`config.mk`:
```
export PLATFORM = ihp-sg13g2
export DESIGN_NAME = ac_motor_gate_driver_flat
export DESIGN_NICKNAME = d
export VERILOG_FILES = /design/src/rtl/ac_motor_gate_driver_pkg.sv /design/src/rtl/ac_motor_gate_driver_if.sv /design/src/rtl/ac_motor_gate_driver_deadtime_leg.sv /design/src/rtl/ac_motor_gate_driver.sv /design/src/flat_wrapper.sv
export SDC_FILE = /design/constraint.sdc
export NUM_CORES = 1
export LEC_CHECK = 0
export ABC_CLOCK_PERIOD_IN_PS = 1350
export BUFFER_PORTS_ARGS = -buffer_cell sg13g2_buf_4
export CAP_MARGIN = 20
export CORE_ASPECT_RATIO = 0.8
export CORE_MARGIN = 30
export CORE_UTILIZATION = 45
export DETAILED_ROUTE_END_ITERATION = 10
export GPL_ROUTABILITY_DRIVEN = 0
export PLACE_DENSITY = 0.71
export SLEW_MARGIN = 20
export SYNTH_ARGS = -nofsm -noshare
export SYNTH_HDL_FRONTEND = slang
export SYNTH_SLANG_ARGS = --single-unit
```
`constraint.sdc`:
```
create_clock -name CLK -period 1.35 [get_ports CLK]
set_input_delay 0.27 -clock CLK [delete_from_list [all_inputs] [get_ports CLK]]
set_output_delay 0.27 -clock CLK [all_outputs]
set_load 0.02 [all_outputs]
```
`src/rtl/ac_motor_gate_driver_pkg.sv`:
```
// ac_motor_pkg: space-vector constants, sector mapping and leg state encoding
package ac_motor_pkg;

    localparam logic [2:0] V0 = 3'b000;
    localparam logic [2:0] V1 = 3'b100;
    localparam logic [2:0] V2 = 3'b110;
    localparam logic [2:0] V3 = 3'b010;
    localparam logic [2:0] V4 = 3'b011;
    localparam logic [2:0] V5 = 3'b001;
    localparam logic [2:0] V6 = 3'b101;
    localparam logic [2:0] V7 = 3'b111;

    // Gate outputs are taken straight from the HIGH and LOW state bits
    typedef enum logic [3:0] {
        LEG_IDLE = 4'b0001,
        LEG_DEAD = 4'b0010,
        LEG_HIGH = 4'b0100,
        LEG_LOW  = 4'b1000
    } leg_state_t;

    // second=0 gives Vn for sector n, second=1 gives the next vector (wrapping 6 -> 1)
    function automatic logic [2:0] sector_vector(input logic [2:0] sector, input logic second);
        logic [2:0] n;
        n = second ? ((sector == 3'd6) ? 3'd1 : sector + 3'd1) : sector;
        case (n)
            3'd1:    sector_vector = V1;
            3'd2:    sector_vector = V2;
            3'd3:    sector_vector = V3;
            3'd4:    sector_vector = V4;
            3'd5:    sector_vector = V5;
            3'd6:    sector_vector = V6;
            default: sector_vector = V0;
        endcase
    endfunction

endpackage

```
`src/rtl/ac_motor_gate_driver_if.sv`:
```
// ac_motor_gate_driver_if: SVM strobes in, gate drives and status out
interface ac_motor_gate_driver_if;

    logic       ENABLE;
    logic [2:0] SECTOR_IN;
    logic       U_0;
    logic       U_1;
    logic       U_2;
    logic       U_7;
    logic       HS_A;
    logic       LS_A;
    logic       HS_B;
    logic       LS_B;
    logic       HS_C;
    logic       LS_C;
    logic [2:0] VECTOR_OUT;
    logic       FAULT;

    modport master (
        output ENABLE, SECTOR_IN, U_0, U_1, U_2, U_7,
        input  HS_A, LS_A, HS_B, LS_B, HS_C, LS_C, VECTOR_OUT, FAULT
    );

    modport slave (
        input  ENABLE, SECTOR_IN, U_0, U_1, U_2, U_7,
        output HS_A, LS_A, HS_B, LS_B, HS_C, LS_C, VECTOR_OUT, FAULT
    );

endinterface

```
`src/rtl/ac_motor_gate_driver_deadtime_leg.sv`:
```
// ac_motor_deadtime_leg: one inverter leg with break-before-make dead time
module ac_motor_deadtime_leg
    import ac_motor_pkg::*;
#(
    parameter int DEAD_CYCLES = 100,
    parameter int CNT_W       = 8
) (
    input  logic CLK,
    input  logic RST_N,
    input  logic run,
    input  logic tgt,
    output logic hs,
    output logic ls
);

    localparam logic [CNT_W-1:0] CNT_LAST = CNT_W'(DEAD_CYCLES - 1);

    leg_state_t       state, state_nxt;
    logic [CNT_W-1:0] cnt, cnt_nxt;
    logic             lat, lat_nxt;

    // State, dead counter and latched target register
    always_ff @(posedge CLK or negedge RST_N) begin
        if (!RST_N) begin
            state <= LEG_IDLE;
            cnt   <= '0;
            lat   <= 1'b0;
        end else begin
            state <= state_nxt;
            cnt   <= cnt_nxt;
            lat   <= lat_nxt;
        end
    end

    // Any target change re-enters or restarts DEAD, so dead time is never shortened
    always_comb begin
        state_nxt = state;
        cnt_nxt   = cnt;
        lat_nxt   = lat;
        if (!run) begin
            state_nxt = LEG_IDLE;
            cnt_nxt   = '0;
        end else begin
            case (state)
                LEG_IDLE: begin
                    state_nxt = LEG_DEAD;
                    cnt_nxt   = '0;
                    lat_nxt   = tgt;
                end
                LEG_DEAD: begin
                    if (tgt != lat) begin
                        cnt_nxt = '0;
                        lat_nxt = tgt;
                    end else if (cnt == CNT_LAST) begin
                        state_nxt = tgt ? LEG_HIGH : LEG_LOW;
                    end else begin
                        cnt_nxt = cnt + 1'b1;
                    end
                end
                LEG_HIGH, LEG_LOW: begin
                    if (tgt != (state == LEG_HIGH)) begin
                        state_nxt = LEG_DEAD;
                        cnt_nxt   = '0;
                        lat_nxt   = tgt;
                    end
                end
                default: state_nxt = LEG_IDLE;
            endcase
        end
    end

    assign hs = state[2];
    assign ls = state[3];

endmodule

```
`src/rtl/ac_motor_gate_driver.sv`:
```
// ac_motor_gate_driver: SVM vector to six dead-time protected gate drives
module ac_motor_gate_driver
    import ac_motor_pkg::*;
#(
    parameter int DEAD_CYCLES = 100,
    parameter int CNT_W       = 8
) (
    input logic                  CLK,
    input logic                  RST_N,
    ac_motor_gate_driver_if.slave bus
);

    logic [2:0] n_u;
    logic       bad;
    logic [2:0] mapped;
    logic [2:0] vec;
    logic       fault;
    logic       run;
    logic [2:0] hs;
    logic [2:0] ls;

    assign n_u    = 3'(bus.U_0) + 3'(bus.U_1) + 3'(bus.U_2) + 3'(bus.U_7);
    assign bad    = (n_u > 3'd1) ||
                    ((bus.U_1 || bus.U_2) && (bus.SECTOR_IN == 3'd0 || bus.SECTOR_IN == 3'd7));
    assign mapped = bus.U_0 ? V0 : bus.U_7 ? V7 : sector_vector(bus.SECTOR_IN, bus.U_2);
    assign run    = bus.ENABLE && !fault;

    // Target vector follows a single legal strobe; fault latches until ENABLE drops
    always_ff @(posedge CLK or negedge RST_N) begin
        if (!RST_N) begin
            vec   <= V0;
            fault <= 1'b0;
        end else begin
            vec   <= (n_u == 3'd1 && !bad) ? mapped : vec;
            fault <= bus.ENABLE && (fault || bad);
        end
    end

    for (genvar i = 0; i < 3; i++) begin : g_leg
        ac_motor_deadtime_leg #(
            .DEAD_CYCLES(DEAD_CYCLES),
            .CNT_W      (CNT_W)
        ) u_leg (
            .CLK  (CLK),
            .RST_N(RST_N),
            .run  (run),
            .tgt  (vec[i]),
            .hs   (hs[i]),
            .ls   (ls[i])
        );
    end

    assign bus.HS_A       = hs[2];
    assign bus.LS_A       = ls[2];
    assign bus.HS_B       = hs[1];
    assign bus.LS_B       = ls[1];
    assign bus.HS_C       = hs[0];
    assign bus.LS_C       = ls[0];
    assign bus.VECTOR_OUT = vec;
    assign bus.FAULT      = fault;

endmodule

```
`src/flat_wrapper.sv`:
```
// flat-port wrapper written by rule: the top's interface ports become plain ports
module ac_motor_gate_driver_flat import ac_motor_pkg::*;
#(
    parameter int DEAD_CYCLES = 100,
    parameter int CNT_W       = 8
)
  (CLK, RST_N, bus_ENABLE, bus_SECTOR_IN, bus_U_0, bus_U_1, bus_U_2, bus_U_7, bus_HS_A, bus_LS_A, bus_HS_B, bus_LS_B, bus_HS_C, bus_LS_C, bus_VECTOR_OUT, bus_FAULT);
  ac_motor_gate_driver_if bus_i ();
  input logic CLK;
  input logic RST_N;
  input wire logic [$bits(bus_i.ENABLE)-1:0] bus_ENABLE;
  input wire logic [$bits(bus_i.SECTOR_IN)-1:0] bus_SECTOR_IN;
  input wire logic [$bits(bus_i.U_0)-1:0] bus_U_0;
  input wire logic [$bits(bus_i.U_1)-1:0] bus_U_1;
  input wire logic [$bits(bus_i.U_2)-1:0] bus_U_2;
  input wire logic [$bits(bus_i.U_7)-1:0] bus_U_7;
  output wire logic [$bits(bus_i.HS_A)-1:0] bus_HS_A;
  output wire logic [$bits(bus_i.LS_A)-1:0] bus_LS_A;
  output wire logic [$bits(bus_i.HS_B)-1:0] bus_HS_B;
  output wire logic [$bits(bus_i.LS_B)-1:0] bus_LS_B;
  output wire logic [$bits(bus_i.HS_C)-1:0] bus_HS_C;
  output wire logic [$bits(bus_i.LS_C)-1:0] bus_LS_C;
  output wire logic [$bits(bus_i.VECTOR_OUT)-1:0] bus_VECTOR_OUT;
  output wire logic [$bits(bus_i.FAULT)-1:0] bus_FAULT;
  assign bus_i.ENABLE = bus_ENABLE;
  assign bus_i.SECTOR_IN = bus_SECTOR_IN;
  assign bus_i.U_0 = bus_U_0;
  assign bus_i.U_1 = bus_U_1;
  assign bus_i.U_2 = bus_U_2;
  assign bus_i.U_7 = bus_U_7;
  assign bus_HS_A = bus_i.HS_A;
  assign bus_LS_A = bus_i.LS_A;
  assign bus_HS_B = bus_i.HS_B;
  assign bus_LS_B = bus_i.LS_B;
  assign bus_HS_C = bus_i.HS_C;
  assign bus_LS_C = bus_i.LS_C;
  assign bus_VECTOR_OUT = bus_i.VECTOR_OUT;
  assign bus_FAULT = bus_i.FAULT;
  ac_motor_gate_driver #(.DEAD_CYCLES(DEAD_CYCLES), .CNT_W(CNT_W)) u_core (.CLK(CLK), .RST_N(RST_N), .bus(bus_i));
endmodule
```
`ihp-sg13g2_excerpts/config.mk`:
```
# Some lines of ihp-sg13g2/config.mk
# A value set with ?= is a default, which the design's own settings replace.
export DONT_USE_CELLS += \
sg13g2_lgcp_1 \
sg13g2_sighold \
sg13g2_slgcp_1 \
sg13g2_dfrbp_2
export IO_PLACER_V ?= Metal2
export IO_PLACER_H ?= Metal3
export MIN_ROUTING_LAYER    ?= Metal2
export MAX_ROUTING_LAYER    ?= Metal5
```
`ihp-sg13g2_excerpts/tech.lef`:
```
# Some lines of ihp-sg13g2/lef/sg13g2_tech.lef
LAYER Metal2
  TYPE ROUTING ;
  DIRECTION VERTICAL ;
  PITCH 0.48 ;
  WIDTH 0.20 ;
END Metal2
LAYER Metal3
  TYPE ROUTING ;
  DIRECTION HORIZONTAL ;
  PITCH 0.42 ;
  WIDTH 0.20 ;
END Metal3
LAYER Metal4
  TYPE ROUTING ;
  DIRECTION VERTICAL ;
  PITCH 0.48 ;
  WIDTH 0.20 ;
END Metal4
LAYER Metal5
  TYPE ROUTING ;
  DIRECTION HORIZONTAL ;
  PITCH 0.42 ;
  WIDTH 0.20 ;
END Metal5
# Some lines of ihp-sg13g2/lef/sg13g2_stdcell.lef
SITE CoreSite
  CLASS CORE ;
  SIZE 0.48 BY 3.78 ;
END CoreSite
```
`ihp-sg13g2_excerpts/setRC.tcl`:
```
# Some lines of ihp-sg13g2/setRC.tcl
# kohm/um and pF/um, for estimates until the routed wires are extracted.
set_layer_rc -layer Metal2 -resistance 2.53519E-03 -capacitance 1.69121E-04
set_layer_rc -layer Metal3 -resistance 1.54329E-03 -capacitance 1.82832E-04
set_layer_rc -layer Metal4 -resistance 6.31424E-04 -capacitance 1.66454E-04
set_layer_rc -layer Metal5 -resistance 6.84051E-04 -capacitance 8.57431E-05
set_wire_rc -signal -resistance 2.07259E-03 -capacitance 1.73072E-04
set_wire_rc -clock -resistance 2.48603E-03 -capacitance 1.44812E-04
```
`ihp-sg13g2_excerpts/cells.lib`:
```
/* Excerpt of the cell library that the flow read, with its values unchanged. It holds, for a
   selection of cell families, the type with the most instances after synthesis (run 1). Some cells
   of the worst setup path after layout (run 1) are included. Delay tables are given for some arcs
   of that path. Where several tables fit an arc's edges, the slowest sets its delay; tables that
   set no delay on this path are left out. Other cells, attributes and tables are omitted. */
/* ihp-sg13g2/lib/sg13g2_stdcell_typ_1p20V_25C.lib */
library (sg13g2_stdcell_typ_1p20V_25C) {
  delay_model : table_lookup;
  capacitive_load_unit (1,pf);
  leakage_power_unit : "1pW";
  time_unit : "1ns";
  voltage_unit : "1V";
  nom_temperature : 25;
  nom_voltage : 1.2;
  operating_conditions (sg13g2_stdcell_typ_1p20V_25C) {
    process : 1;
    temperature : 25;
    voltage : 1.2;
  }
  lu_table_template (TIMING_DELAY_7x7ds1) {
    variable_1 : input_net_transition;
    variable_2 : total_output_net_capacitance;
  }
  cell (sg13g2_a21oi_1) {
    area : 9.072;
    cell_leakage_power : 114.477;
    pin (Y) {
      direction : "output";
      function : "!((A1*A2)+B1)";
    }
    pin (A1) {
      direction : "input";
      capacitance : 0.00301392;
    }
    pin (A2) {
      direction : "input";
      capacitance : 0.00304949;
    }
    pin (B1) {
      direction : "input";
      capacitance : 0.00287829;
    }
  }
  cell (sg13g2_a22oi_1) {
    area : 10.8486;
    pin (Y) {
      direction : "output";
      function : "!((A1*A2)+(B1*B2))";
      timing () {
        related_pin : "B2";
        timing_sense : negative_unate;
        timing_type : combinational;
        when : "(A1 * !A2)";
        cell_fall (TIMING_DELAY_7x7ds1) {
          index_1 ("0.0186, 0.0966, 0.174, 0.3294, 0.6408, 1.263, 2.5074");
          index_2 ("0.001, 0.0234, 0.039, 0.0648, 0.108, 0.18, 0.3");
          values ( \
            "0.0346027, 0.128508, 0.192537, 0.297978, 0.474808, 0.768829, 1.25867", \
            "0.0598503, 0.170419, 0.23514, 0.340913, 0.517417, 0.811947, 1.30177", \
            "0.0741788, 0.206527, 0.275347, 0.382694, 0.559502, 0.853616, 1.34394", \
            "0.0935818, 0.263053, 0.343488, 0.461037, 0.642365, 0.936887, 1.42612", \
            "0.1207, 0.346919, 0.449692, 0.590871, 0.795374, 1.10384, 1.59528", \
            "0.156251, 0.466003, 0.601299, 0.786018, 1.0386, 1.39681, 1.92503", \
            "0.202641, 0.623543, 0.812434, 1.06019, 1.39482, 1.84742, 2.47895" \
          );
        }
      }
    }
    pin (A1) {
      direction : "input";
      capacitance : 0.00310361;
    }
    pin (A2) {
      direction : "input";
      capacitance : 0.00309569;
    }
    pin (B1) {
      direction : "input";
      capacitance : 0.00303787;
    }
    pin (B2) {
      direction : "input";
      capacitance : 0.00301539;
    }
  }
  cell (sg13g2_dfrbpq_1) {
    area : 48.9888;
    cell_leakage_power : 510.516;
    pin (Q) {
      direction : "output";
      function : "IQ";
    }
    pin (CLK) {
      direction : "input";
      capacitance : 0.00276968;
    }
    pin (D) {
      direction : "input";
      capacitance : 0.00141962;
    }
    pin (RESET_B) {
      direction : "input";
      capacitance : 0.00508666;
    }
    ff (IQ,IQN) {
      clear : "RESET_B'";
      clocked_on : "CLK";
      next_state : "D";
    }
  }
  cell (sg13g2_inv_1) {
    area : 5.4432;
    cell_leakage_power : 63.0032;
    pin (Y) {
      direction : "output";
      function : "!(A)";
    }
    pin (A) {
      direction : "input";
      capacitance : 0.00286745;
    }
  }
  cell (sg13g2_nand3b_1) {
    area : 12.7008;
    pin (Y) {
      direction : "output";
      function : "!(!A_N*B*C)";
      timing () {
        related_pin : "B";
        timing_sense : negative_unate;
        timing_type : combinational;
        cell_fall (TIMING_DELAY_7x7ds1) {
          index_1 ("0.0186, 0.0966, 0.174, 0.3294, 0.6408, 1.263, 2.5074");
          index_2 ("0.001, 0.0234, 0.039, 0.0648, 0.108, 0.18, 0.3");
          values ( \
            "0.0562315, 0.19242, 0.285745, 0.439816, 0.697499, 1.12695, 1.84265", \
            "0.0810279, 0.225939, 0.319727, 0.47418, 0.73225, 1.16213, 1.87851", \
            "0.0980159, 0.25704, 0.352557, 0.507577, 0.765987, 1.19567, 1.91296", \
            "0.121287, 0.31072, 0.413477, 0.572987, 0.832639, 1.26295, 1.97972", \
            "0.153734, 0.397579, 0.516569, 0.692803, 0.964421, 1.39853, 2.11516", \
            "0.200712, 0.527741, 0.677613, 0.888549, 1.195, 1.65775, 2.38904", \
            "0.271947, 0.712413, 0.913553, 1.18291, 1.56147, 2.09513, 2.89043" \
          );
        }
      }
    }
    pin (A_N) {
      direction : "input";
      capacitance : 0.00222256;
    }
    pin (B) {
      direction : "input";
      capacitance : 0.00297309;
    }
    pin (C) {
      direction : "input";
      capacitance : 0.00298984;
    }
  }
  cell (sg13g2_nor2_1) {
    area : 7.2576;
    cell_leakage_power : 82.9235;
    pin (Y) {
      direction : "output";
      function : "!(A+B)";
    }
    pin (A) {
      direction : "input";
      capacitance : 0.00304068;
    }
    pin (B) {
      direction : "input";
      capacitance : 0.00291906;
    }
  }
  cell (sg13g2_o21ai_1) {
    area : 9.072;
    cell_leakage_power : 126.64;
    pin (Y) {
      direction : "output";
      function : "!((A1+A2)*B1)";
      timing () {
        related_pin : "A2";
        timing_sense : negative_unate;
        timing_type : combinational;
        cell_rise (TIMING_DELAY_7x7ds1) {
          index_1 ("0.0186, 0.0966, 0.174, 0.3294, 0.6408, 1.263, 2.5074");
          index_2 ("0.001, 0.0234, 0.039, 0.0648, 0.108, 0.18, 0.3");
          values ( \
            "0.0584838, 0.216364, 0.323736, 0.501108, 0.797254, 1.29094, 2.11355", \
            "0.0878974, 0.251992, 0.359716, 0.537206, 0.834034, 1.32767, 2.1505", \
            "0.108542, 0.286795, 0.394957, 0.572486, 0.869307, 1.3633, 2.186", \
            "0.138326, 0.351492, 0.466028, 0.646014, 0.942668, 1.43697, 2.25916", \
            "0.182284, 0.454787, 0.590403, 0.787454, 1.09313, 1.58775, 2.4096", \
            "0.246029, 0.602823, 0.773941, 1.01491, 1.36082, 1.8818, 2.7062", \
            "0.341258, 0.812032, 1.03885, 1.34698, 1.78162, 2.39048, 3.28783" \
          );
        }
      }
    }
    pin (A1) {
      direction : "input";
      capacitance : 0.00337155;
    }
    pin (A2) {
      direction : "input";
      capacitance : 0.0033406;
    }
    pin (B1) {
      direction : "input";
      capacitance : 0.00320963;
    }
  }
}
```
; Word-level counts from Yosys, hierarchy flattened
; Cells that the tools add are included.
[word_totals]
ff_bits = 43
in_bits = 10
output_inout_bits = 10
elab_cells = 143
[op_classes]
addsub = 7
n_lt_le_gt_ge = 1
eq_ne = 51
mux = 47
n_reduce_logical = 26
[op_table]
columns = op, n
row1 = $mux 8, 12
row2 = $pmux 8 s3, 3
row3 = $mux 4, 15
row4 = $pmux 4 s3, 3
row5 = $ne 3x3->1 const B, 9
row6 = $add 8x1->8 const B, 3
row7 = $eq 8x7->1 const B, 3
row8 = $ne 4x4->1 const B, 5
row9 = $pmux 3 s6, 1
row10 = $reduce_and 3->1, 6
row11 = $eq 3x3->1 const B, 5
row12 = $eq 4x1->1 const B, 3
row13 = $eq 4x2->1 const B, 3
row14 = $eq 4x3->1 const B, 3
row15 = $eq 4x4->1 const B, 3
row16 = $mux 3, 4
row17 = $ne 2x2->1 const B, 6
row18 = $reduce_and 4->1, 3
row19 = $pmux 1 s3, 3
row20 = $reduce_bool 3->1, 3
row21 = $add 3x1->3, 2
row22 = $eq 3x1->1 const B, 2
row23 = $eq 3x2->1 const B, 2
row24 = $mux 1, 6
row25 = 10 further kinds, 24

; Logic depth before layout (Yosys ltp)
; Gate-level depths: netlist (run 1).
[logic_depth]
word_depth = 7
ltp_mapped = 7
mapped_depth_nobuf = 5

; Modules after synthesis
; Synthesis (run 1) repeated with hierarchy kept, for this count alone.
[unflattened]
hier_cells = 324
hier_area_um2 = 4873.4
[by_module_without_submodules]
columns = mod, n_inst, cells_each, area_per_inst_um2, seq_area_each_um2
row1 = ac_motor_deadtime_leg, 3, 93, 1418.8, 636.9
row2 = ac_motor_gate_driver, 1, 45, 616.9, 196.0

; Worst setup path before layout (run 1)
; Ideal clock, no wire load.
[synth_timing]
path_kind = reg2reg
startpoint = register u_core.g_leg[2].u_leg.state[3]
endpoint = register u_core.g_leg[2].u_leg.cnt[7]
arrival_time_ps = 1047
setup_slack_ps = 173
stages_incl_launch_ff = 6
path_buffers = 0
cell_sequence = dfrbpq_1 -> nor2_1 -> nand4_1 -> nor2_2 -> nand4_1 -> o21ai_1
[synth_via]
elab_chain_cells = 4
word_cells_on_any_way = 12
cone_classes = eq/ne (8) / mux (2) / reduce/logical (2)
[synth_rtl]
columns = item, line_no
row1 = "start, declared", ac_motor_gate_driver_deadtime_leg.sv:18  ; leg_state_t state, state_nxt;
row2 = "start signal, assigned", ac_motor_gate_driver_deadtime_leg.sv:29  ; state <= state_nxt;
row3 = $eq 4x3->1 / $eq 4x4->1 (equally long branches), "ac_motor_gate_driver_deadtime_leg.sv:44, ac_motor_gate_driver_deadtime_leg.sv:61"
row4 = $reduce_or 2->1 / $ne 1x1->1 (equally long branches), "ac_motor_gate_driver_deadtime_leg.sv:44, ac_motor_gate_driver_deadtime_leg.sv:61"
row5 = "$ne 4x4->1 (no line), or another cell as far along", --
row6 = $reduce_and 3->1 (no line) / $mux 8 (equally long branches), --
row7 = "end signal, assigned", ac_motor_gate_driver_deadtime_leg.sv:30  ; cnt <= cnt_nxt;
row8 = "end, declared", ac_motor_gate_driver_deadtime_leg.sv:19  ; logic [CNT_W-1:0] cnt, cnt_nxt;
; Several ways; a longest one is shown, not always the timed one.
; A chain may end at the register's enable or synchronous reset.

; Worst setup path after layout (run 1)
[layout_timing]
startpoint = register u_core.g_leg[2].u_leg.cnt[1]
endpoint = register u_core.g_leg[2].u_leg.cnt[5]
[layout_via]
elab_chain_cells = 5
word_cells_on_any_way = 8
cone_classes = add/sub (1) / eq/ne (2) / mux (4) / reduce/logical (1)
[layout_rtl]
columns = item, line_no
row1 = $add 8x1->8, ac_motor_gate_driver_deadtime_leg.sv:57  ; cnt_nxt = cnt + 1'b1;
row2 = $mux 8, ac_motor_gate_driver_deadtime_leg.sv:54  ; end else if (cnt == CNT_LAST) begin
row3 = $mux 8, ac_motor_gate_driver_deadtime_leg.sv:51  ; if (tgt != lat) begin
row4 = $pmux 8 s3, ac_motor_gate_driver_deadtime_leg.sv:44  ; case (state)
row5 = $mux 8, ac_motor_gate_driver_deadtime_leg.sv:40  ; if (!run) begin
; Several ways; a longest one is shown, not always the timed one. The select of a mux whose other input is x is not followed.

; The excerpt's cells in the synthesized netlist (run 1)
[synth_cell_usage]
columns = cell_type, n, total_area_um2
row1 = dfrbpq_1, 43, 2106.5
row2 = a21oi_1, 32, 290.3
row3 = o21ai_1, 31, 281.2
row4 = inv_1, 25, 136.1
row5 = nor2_1, 23, 166.9
row6 = nand3b_1, 10, 127.0
row7 = a22oi_1, 9, 97.6
row8 = types not in the excerpt (22), 159, 1714.6
row9 = total, 332, 4920.3

; Slew, load and delay along the final worst setup path (run 1)
; Loads are pin plus wire capacitance. Wire resistance can move a delay away from a plain table lookup.
[layout_path_start]
path_kind = reg2reg
launch_clock_arrival_ns = 0.2229
[layout_arcs]
columns = cell_type, pins, edges, wire_delay_in_ns, input_slew_ns, fanout, load_pF, cell_delay_ns, out_arrival_ns
row1 = dfrbpq_1, CLK -> Q, rise -> rise, 0.0000, 0.0391, 7, 0.0296, 0.2486, 0.4715
row2 = nand3b_1, B -> Y, rise -> fall, 0.0003, 0.1258, 2, 0.0083, 0.1365, 0.6083
row3 = nor4_1, D -> Y, fall -> rise, 0.0001, 0.1009, 2, 0.0089, 0.1920, 0.8004
row4 = a21o_1, A2 -> X, rise -> rise, 0.0001, 0.2063, 4, 0.0206, 0.2129, 1.0135
row5 = a22oi_1, B2 -> Y, rise -> fall, 0.0002, 0.0964, 5, 0.0238, 0.1717, 1.1853
row6 = o21ai_1, A2 -> Y, fall -> rise, 0.0004, 0.1671, 1, 0.0051, 0.1388, 1.3245
[layout_path_end]
arrival_time_ns = 1.3246
required_time_ns = 1.4392
setup_slack_ns = 0.1146

==> results of run 1 <==
## where the power goes
| part | switching, mW | internal, mW | total [mW] |
|---|---|---|---|
| Clock | 0.297 | 0.256 | 0.553 |
| Combinational | 0.188 | 0.157 | 0.345 |
| Sequential | 0.0642 | 1.83 | 1.90 |
## area by class of cell
| cell class | instances | share of cell area (%) |
|---|---|---|
| multi-input cells | 254 | 47.3 |
| flip-flops and latches | 43 | 38.4 |
| repair buffers | 48 | 8.93 |
| inverters | 25 | 2.48 |
| clock buffers | 9 | 2.38 |
| clock inverters | 5 | 0.496 |
## worst max-delay path, cell delays in order (launching register included)
cell      delay, ns
dfrbpq_1       0.25
nand3b_1       0.14
nor4_1         0.19
a21o_1         0.21
a22oi_1        0.17
o21ai_1        0.14
## through the flow
step	hold slack [ns]	worst slack, ns	cells	total power, mW	util, %
3_5_place_dp	0.301	0.00928	370	2.26	50.4
4_1_cts	0.176	0.120	384	2.82	51.9
3_3_place_gp	0.303	0.0246	370	2.26	50.4
6_report	0.194	0.115	384	2.79	51.9
2_1_floorplan	0.288	0.173	332	2.14	-
5_1_grt	0.165	0.00689	384	2.91	51.9
## cell families after synthesis
family | after synthesis | synth area share [%]
xor+xnor | 8 | 2.36
simple gates | 142 | 27.2
mux | 9 | 3.32
compound gates | 95 | 19.9
flops | 43 | 42.8
buf+inv | 35 | 4.39
## final timing paths
kind	from	endpoint	slack, ns	cells past startpoint
worst max register to register	u_core.g_leg[2].u_leg.cnt[1]	u_core.g_leg[2].u_leg.cnt[5]	0.11	5
worst min register to register	u_core.g_leg[2].u_leg.cnt[7]	u_core.g_leg[2].u_leg.cnt[7]	0.32	2
worst max-delay path	u_core.g_leg[2].u_leg.cnt[1]	u_core.g_leg[2].u_leg.cnt[5]	0.11	5
max in group asynchronous	RST_N	u_core.g_leg[1].u_leg.lat	0.81	2
min in group asynchronous	RST_N	u_core.g_leg[0].u_leg.cnt[0]	0.25	1
worst min-delay path	bus_ENABLE	u_core.bus.FAULT	0.19	3
## flip-flops by register name, indices dropped and copies added (netlist names)
register,count
u_core.g_leg.u_leg.lat,3
u_core.bus.FAULT,1
u_core.g_leg.u_leg.state,12
u_core.bus.VECTOR_OUT,3
u_core.g_leg.u_leg.cnt,24
## placed cells by master, fill, tap and decap left out, drive strengths merged, types with 10 or more instances in the layout
| cell type | n |
|---|---|
| buf | 57 |
| dfrbpq | 43 |
| a21oi | 33 |
| o21ai | 31 |
| inv | 30 |
| nor2 | 24 |
| nand2 | 20 |
| nor3 | 15 |
| and2 | 13 |
| a21o | 13 |
| nand2b | 12 |
| nand3b | 10 |
| nand3 | 10 |
## per-layer routing
layer / vias to the layer above / GRT usage (%)
Metal1: 1324 / -
Metal5: - / 0
Metal4: 7 / 0
Metal3: 53 / 7.70
Metal2: 1136 / 10.1
==> summary.md, run 1 <==
| Metric | Value |
|---|---|
| Clock Pin Slew Worst Setup and Hold Paths | approximately 0.04 ns |
| Register Area | ~2100 µm² |
| FMAX | just over 0.8 GHz |
| Die ar. | approximately 27000 µm² |
| Status | completed |
| Clk Latency, worst-skew pair | ~0.23 ns |
| Io pins | 20 |
| Largest cells by area after synthesis | dfrbpq_1 43%, a21oi_1 5.9%, o21ai_1 5.7%, nor2_1 3.4%, a21o_1 3.4% |
| Synth cell count leaders | 43 x dfrbpq_1, 32 x a21oi_1, 31 x o21ai_1 |
| Post-DR wirelength/cell | between 20 and 25 µm |
| DP HPWL | between 6000 and 7000 µm |
| Global route overflow | 0 |
| Area of the multi-input gates | roughly 2600 µm² |
| Post-CTS Setup Repair Bufs | 0 |
| H-tree depth | 3 |
| Cell taking the most area after synthesis | dfrbpq_1 |
| Synth warnings | 1 |
| DR iter-0 viols | about 160 |
| Crit path time final | roughly 1.2 ns |
| CTS Sinks | 43 |
| Drt pass-1 iters | 4 |
| Via-per-instance ratio | about 6.6 |
| Crit share post-route | 91.5% |
| Metal4 WL | around 140 µm |
| CTS tree | built |
| # rows | 24 |
| Relative slew slack | between 80 and 90% |
| Worst Tran Pin Value | around 0.34 ns |
| Distinct cells, synth | 29 |
| Routed wire length | roughly 8600 µm |
| Synthesized cell area | 4920 µm² |
| Layout fillers | between 600 and 700 |
| Synth Register Bits | 43 |
| Area after DPL | 5330 µm² |
| GRT Overall Usage | roughly 4.4% |
| Longest Clk Path Bufs | 2 |
| Metal2 Wirelength | approximately 4400 µm |
| Syn nets | around 340 |
| Uppermost layer routed | Metal5 |
| Sequential share of the synthesized area | a little over two fifths |
| Share of layout cells above drive strength 1 | approximately a tenth |
| Final hold violation count | 0 |
| Yosys top cell area share | about 43% |
| Power per cell area | between 500 and 600 nW/µm² |
| Initial Util | a little under half |
| Top FF cell, synth | dfrbpq_1 |
| Post-synthesis area per instance | approximately 15 µm² |
| Max-fanout violation count | 0 |
| RSZ-0062 raised after global routing | false |
| Max-Cap Viols | 0 |
| Worst path arrival time | between 1 and 1.5 ns |
| Antenna violations before repair | 0 |
| Post_cts resized | 0 |
| Global-route wire length before repair | 14300 µm |
| Critical path class | flip-flop to flip-flop |
| Critical Path RT | about 1.4 ns |
| Vias in the first global route | 2473 |
| Worst IR Drop VDD | approximately 0.0042 V |
| Area grow syn2layout | 11.5% |
| Tap cells | 0 |
| Setup_tns | 0 ns |
| ANT cells | 0 |
| P_leak | ~340 nW |
| Die Wd | 177 µm |
| Largest net degree at the start of global routing | 9 |
| Metal3 WL | 4090 µm |
| Die Height | 154 µm |
| CP endpoint kind | flip-flop |
| Design Area, Final | 5490 µm² |
| Max-slew violations | 0 |
| Most frequent cell after synthesis | dfrbpq_1 |
| Worst Path Max Fanout | 7 |
| Core area | ~11000 µm² |
| Cts bufs inserted | 9 |
| Routed Antenna Nets | 0 |
| CTS Hold Bufs | 0 |
| Final setup fails | 0 |
| Syn Inst Count | between 300 and 400 |
| Buffers added on ports | 19 |
| CTS root buf | buf_4 |
| CP Launch Type | flip-flop |
| Final nets | just under 400 |
| Clk_skew | 0.00835 ns |
| Worst Hold Class | primary input to flip-flop |
| Remaining DRCs | 0 |
| Routed vias | about 2500 |
Power figures use the tool's default switching activity.
==> inputs of run 2 (changes only) <==
==> constraint.sdc (replaced) <==
create_clock -name CLK -period 1.35 [get_ports CLK]
set_input_delay 0.0675 -clock CLK [delete_from_list [all_inputs] [get_ports CLK]]
set_output_delay 0.0675 -clock CLK [all_outputs]
set_load 0.02 [all_outputs]
==> summary.md, run 2 (synthesis results as in run 1) <==
| Metric | Value |
|---|---|
| Metal2 Wirelength | about 4200 µm |
| Clk Latency, worst-skew pair | ~0.23 ns |
| FMAX | ~0.80 GHz |
| Crit path from | u_core.g_leg[2].u_leg.state[3] |
| CP Launch Type | flip-flop |
| Max-slew violations | 0 |
| Share of layout cells above drive strength 1 | between 10% and 20% |
| Metal4 WL | ~170 µm |
| Largest net degree at the start of global routing | 9 |
| Final hold violation count | 0 |
| FF-to-FF Start | u_core.g_leg[2].u_leg.state[3] |
| Die Wd | ~180 µm |
| Power per cell area | 510 nW/µm² |
| Commonest non-fill, non-tap cell in the layout | dfrbpq_1 |
| Remaining DRCs | 0 |
| CP endpoint kind | flip-flop |
| Worst Path Max Fanout | 8 |
| CTS tree | built |
| Non-Filler Instances | roughly 390 |
| Worst path arrival time | ~1.3 ns |
| Clock Pin Slew Worst Setup and Hold Paths | approximately 0.05 ns |
| Die Height | ~150 µm |
| PnR Total Power | about 2.8 mW |
| Post-DR wirelength/cell | between 20 and 25 µm |
| Antenna violations before repair | 0 |
| Crit share post-route | about 92% |
| Max-Cap Viols | 0 |
| Reg2reg path depth | 5 |
| Relative slew slack | 84.7% |
| Longest Clk Path Bufs | 2 |
| CTS Sinks | 43 |
| ANT cells | 0 |
| Routed Antenna Nets | 0 |
| Layout fillers | about 650 |
| Via-per-instance ratio | about 6.5 |
| Final setup fails | 0 |
| Worst IR Drop VDD | between 0.003 and 0.004 V |
| Largest Register | u_core.g_leg.u_leg.cnt |
| Drt pass-1 iters | 4 |
| Tap cells | 0 |
| Worst Tran Pin Value | roughly 0.38 ns |
| Critical path class | flip-flop to flip-flop |
| Register Area | approximately 2100 µm² |
| Status | completed |
| Clk_skew | about 0.0052 ns |
| Routed wire length | a little under 9000 µm |
| Commonest non-fill, non-tap cells in the layout | 43 x dfrbpq_1, 32 x a21oi_1, 31 x o21ai_1, 30 x inv_1, 28 x buf_4 |
| Max-fanout violation count | 0 |
| DP HPWL | about 6700 µm |
| # rows | 24 |
| Routed vias | around 2500 |
| Vias in the first global route | approximately 2500 |
| P_leak | about 330 nW |
| Placed Cells | approximately 370 |
| Area of the multi-input gates | between 2000 and 3000 µm² |
| Die ar. | around 27000 µm² |
| R2r endpoint | u_core.g_leg[2].u_leg.cnt[6] |
| Global route overflow | 0 |
| H-tree depth | 3 |
| DR iter-0 viols | between 150 and 200 |
| RSZ-0062 raised after global routing | false |
| Worst Hold Class | primary input to asynchronous set/reset pin |
| Critical Path RT | roughly 1.5 ns |
| Area grow syn2layout | 12.0% |
| Io pins | 20 |
| Setup_tns | 0 ns |
| Cts bufs inserted | 9 |
| Metal3 WL | 4320 µm |
| GRT Overall Usage | under 10% |
| Initial Util | 46.5% |
| CTS root buf | buf_4 |
| Final nets | about 390 |
| Registers with the most flip-flops | u_core.g_leg.u_leg.cnt: 24 flops, u_core.g_leg.u_leg.state: 12 flops |
| Buffers added on ports | 19 |
| Global-route wire length before repair | between 10000 and 15000 µm |
| Core area | around 11000 µm² |
| Max reg flops | 24 |
| R2r setup slk | about 0.11 ns |
| WHS | 0.0429 ns |
| Crit path time final | 1.24 ns |
## run 2: timing repair
action / in CTS / in global routing
endpoints found under the hold margin: 1 / 0
hold buffers: 1 / 0
setup buffers: 0 / 2
endpoints found under the setup margin: 0 / 11
gates resized for setup: 0 / 2
## run 2: cell type report
type | count | share of cell area (%)
clock buffers | 9 | 2.37
clock inverters | 5 | 0.494
inverters | 25 | 2.47
multi-input cells | 254 | 47.2
flip-flops and latches | 43 | 38.2
repair buffers | 49 | 9.22
## run 2: per-stage QoR
stage | setup slack, ns | area [µm²] | utilization (%)
2_1_floorplan | 0.173 | 4920 | -
3_3_place_gp | 0.122 | 5310 | 50.2
3_5_place_dp | 0.0755 | 5310 | 50.2
4_1_cts | 0.0497 | 5490 | 51.9
5_1_grt | 0.0206 | 5510 | 52.1
6_report | 0.106 | 5510 | 52.1
## run 2: per-layer routing
| metal | GRT usage (%) | vias to the layer above | share of wire [%] |
|---|---|---|---|
| Metal2 | 9.40 | 1126 | 49 |
| Metal4 | 0 | 0 | 2.0 |
| Metal1 | - | 1328 | - |
| Metal3 | 8.11 | 37 | 49 |
| Metal5 | 0 | - | 0 |
## run 2: worst max-delay path, stage by stage (launching register included)
cell and delay, ns:
dfrbpq_1 0.25, nor2_1 0.23, mux2_1 0.17, a21oi_1 0.11
a22oi_1 0.25, a21oi_1 0.11
## run 2: report_power, final
group	internal, mW	switching, mW
Combinational	0.160	0.192
Clock	0.257	0.310
Sequential	1.83	0.0634
Total	2.25	0.565
## run 2: worst max-delay path by stage
| stage | to | cells after the start |
|---|---|---|
| after floorplan | u_core.g_leg[2].u_leg.cnt[7] | 5 |
| after global placement | u_core.bus.VECTOR_OUT[0] | 6 |
| after detailed placement | u_core.g_leg[1].u_leg.cnt[2] | 5 |
| after CTS | u_core.g_leg[1].u_leg.cnt[3] | 5 |
| after global routing | u_core.g_leg[0].u_leg.cnt[7] | 5 |
| final | u_core.g_leg[2].u_leg.cnt[6] | 5 |
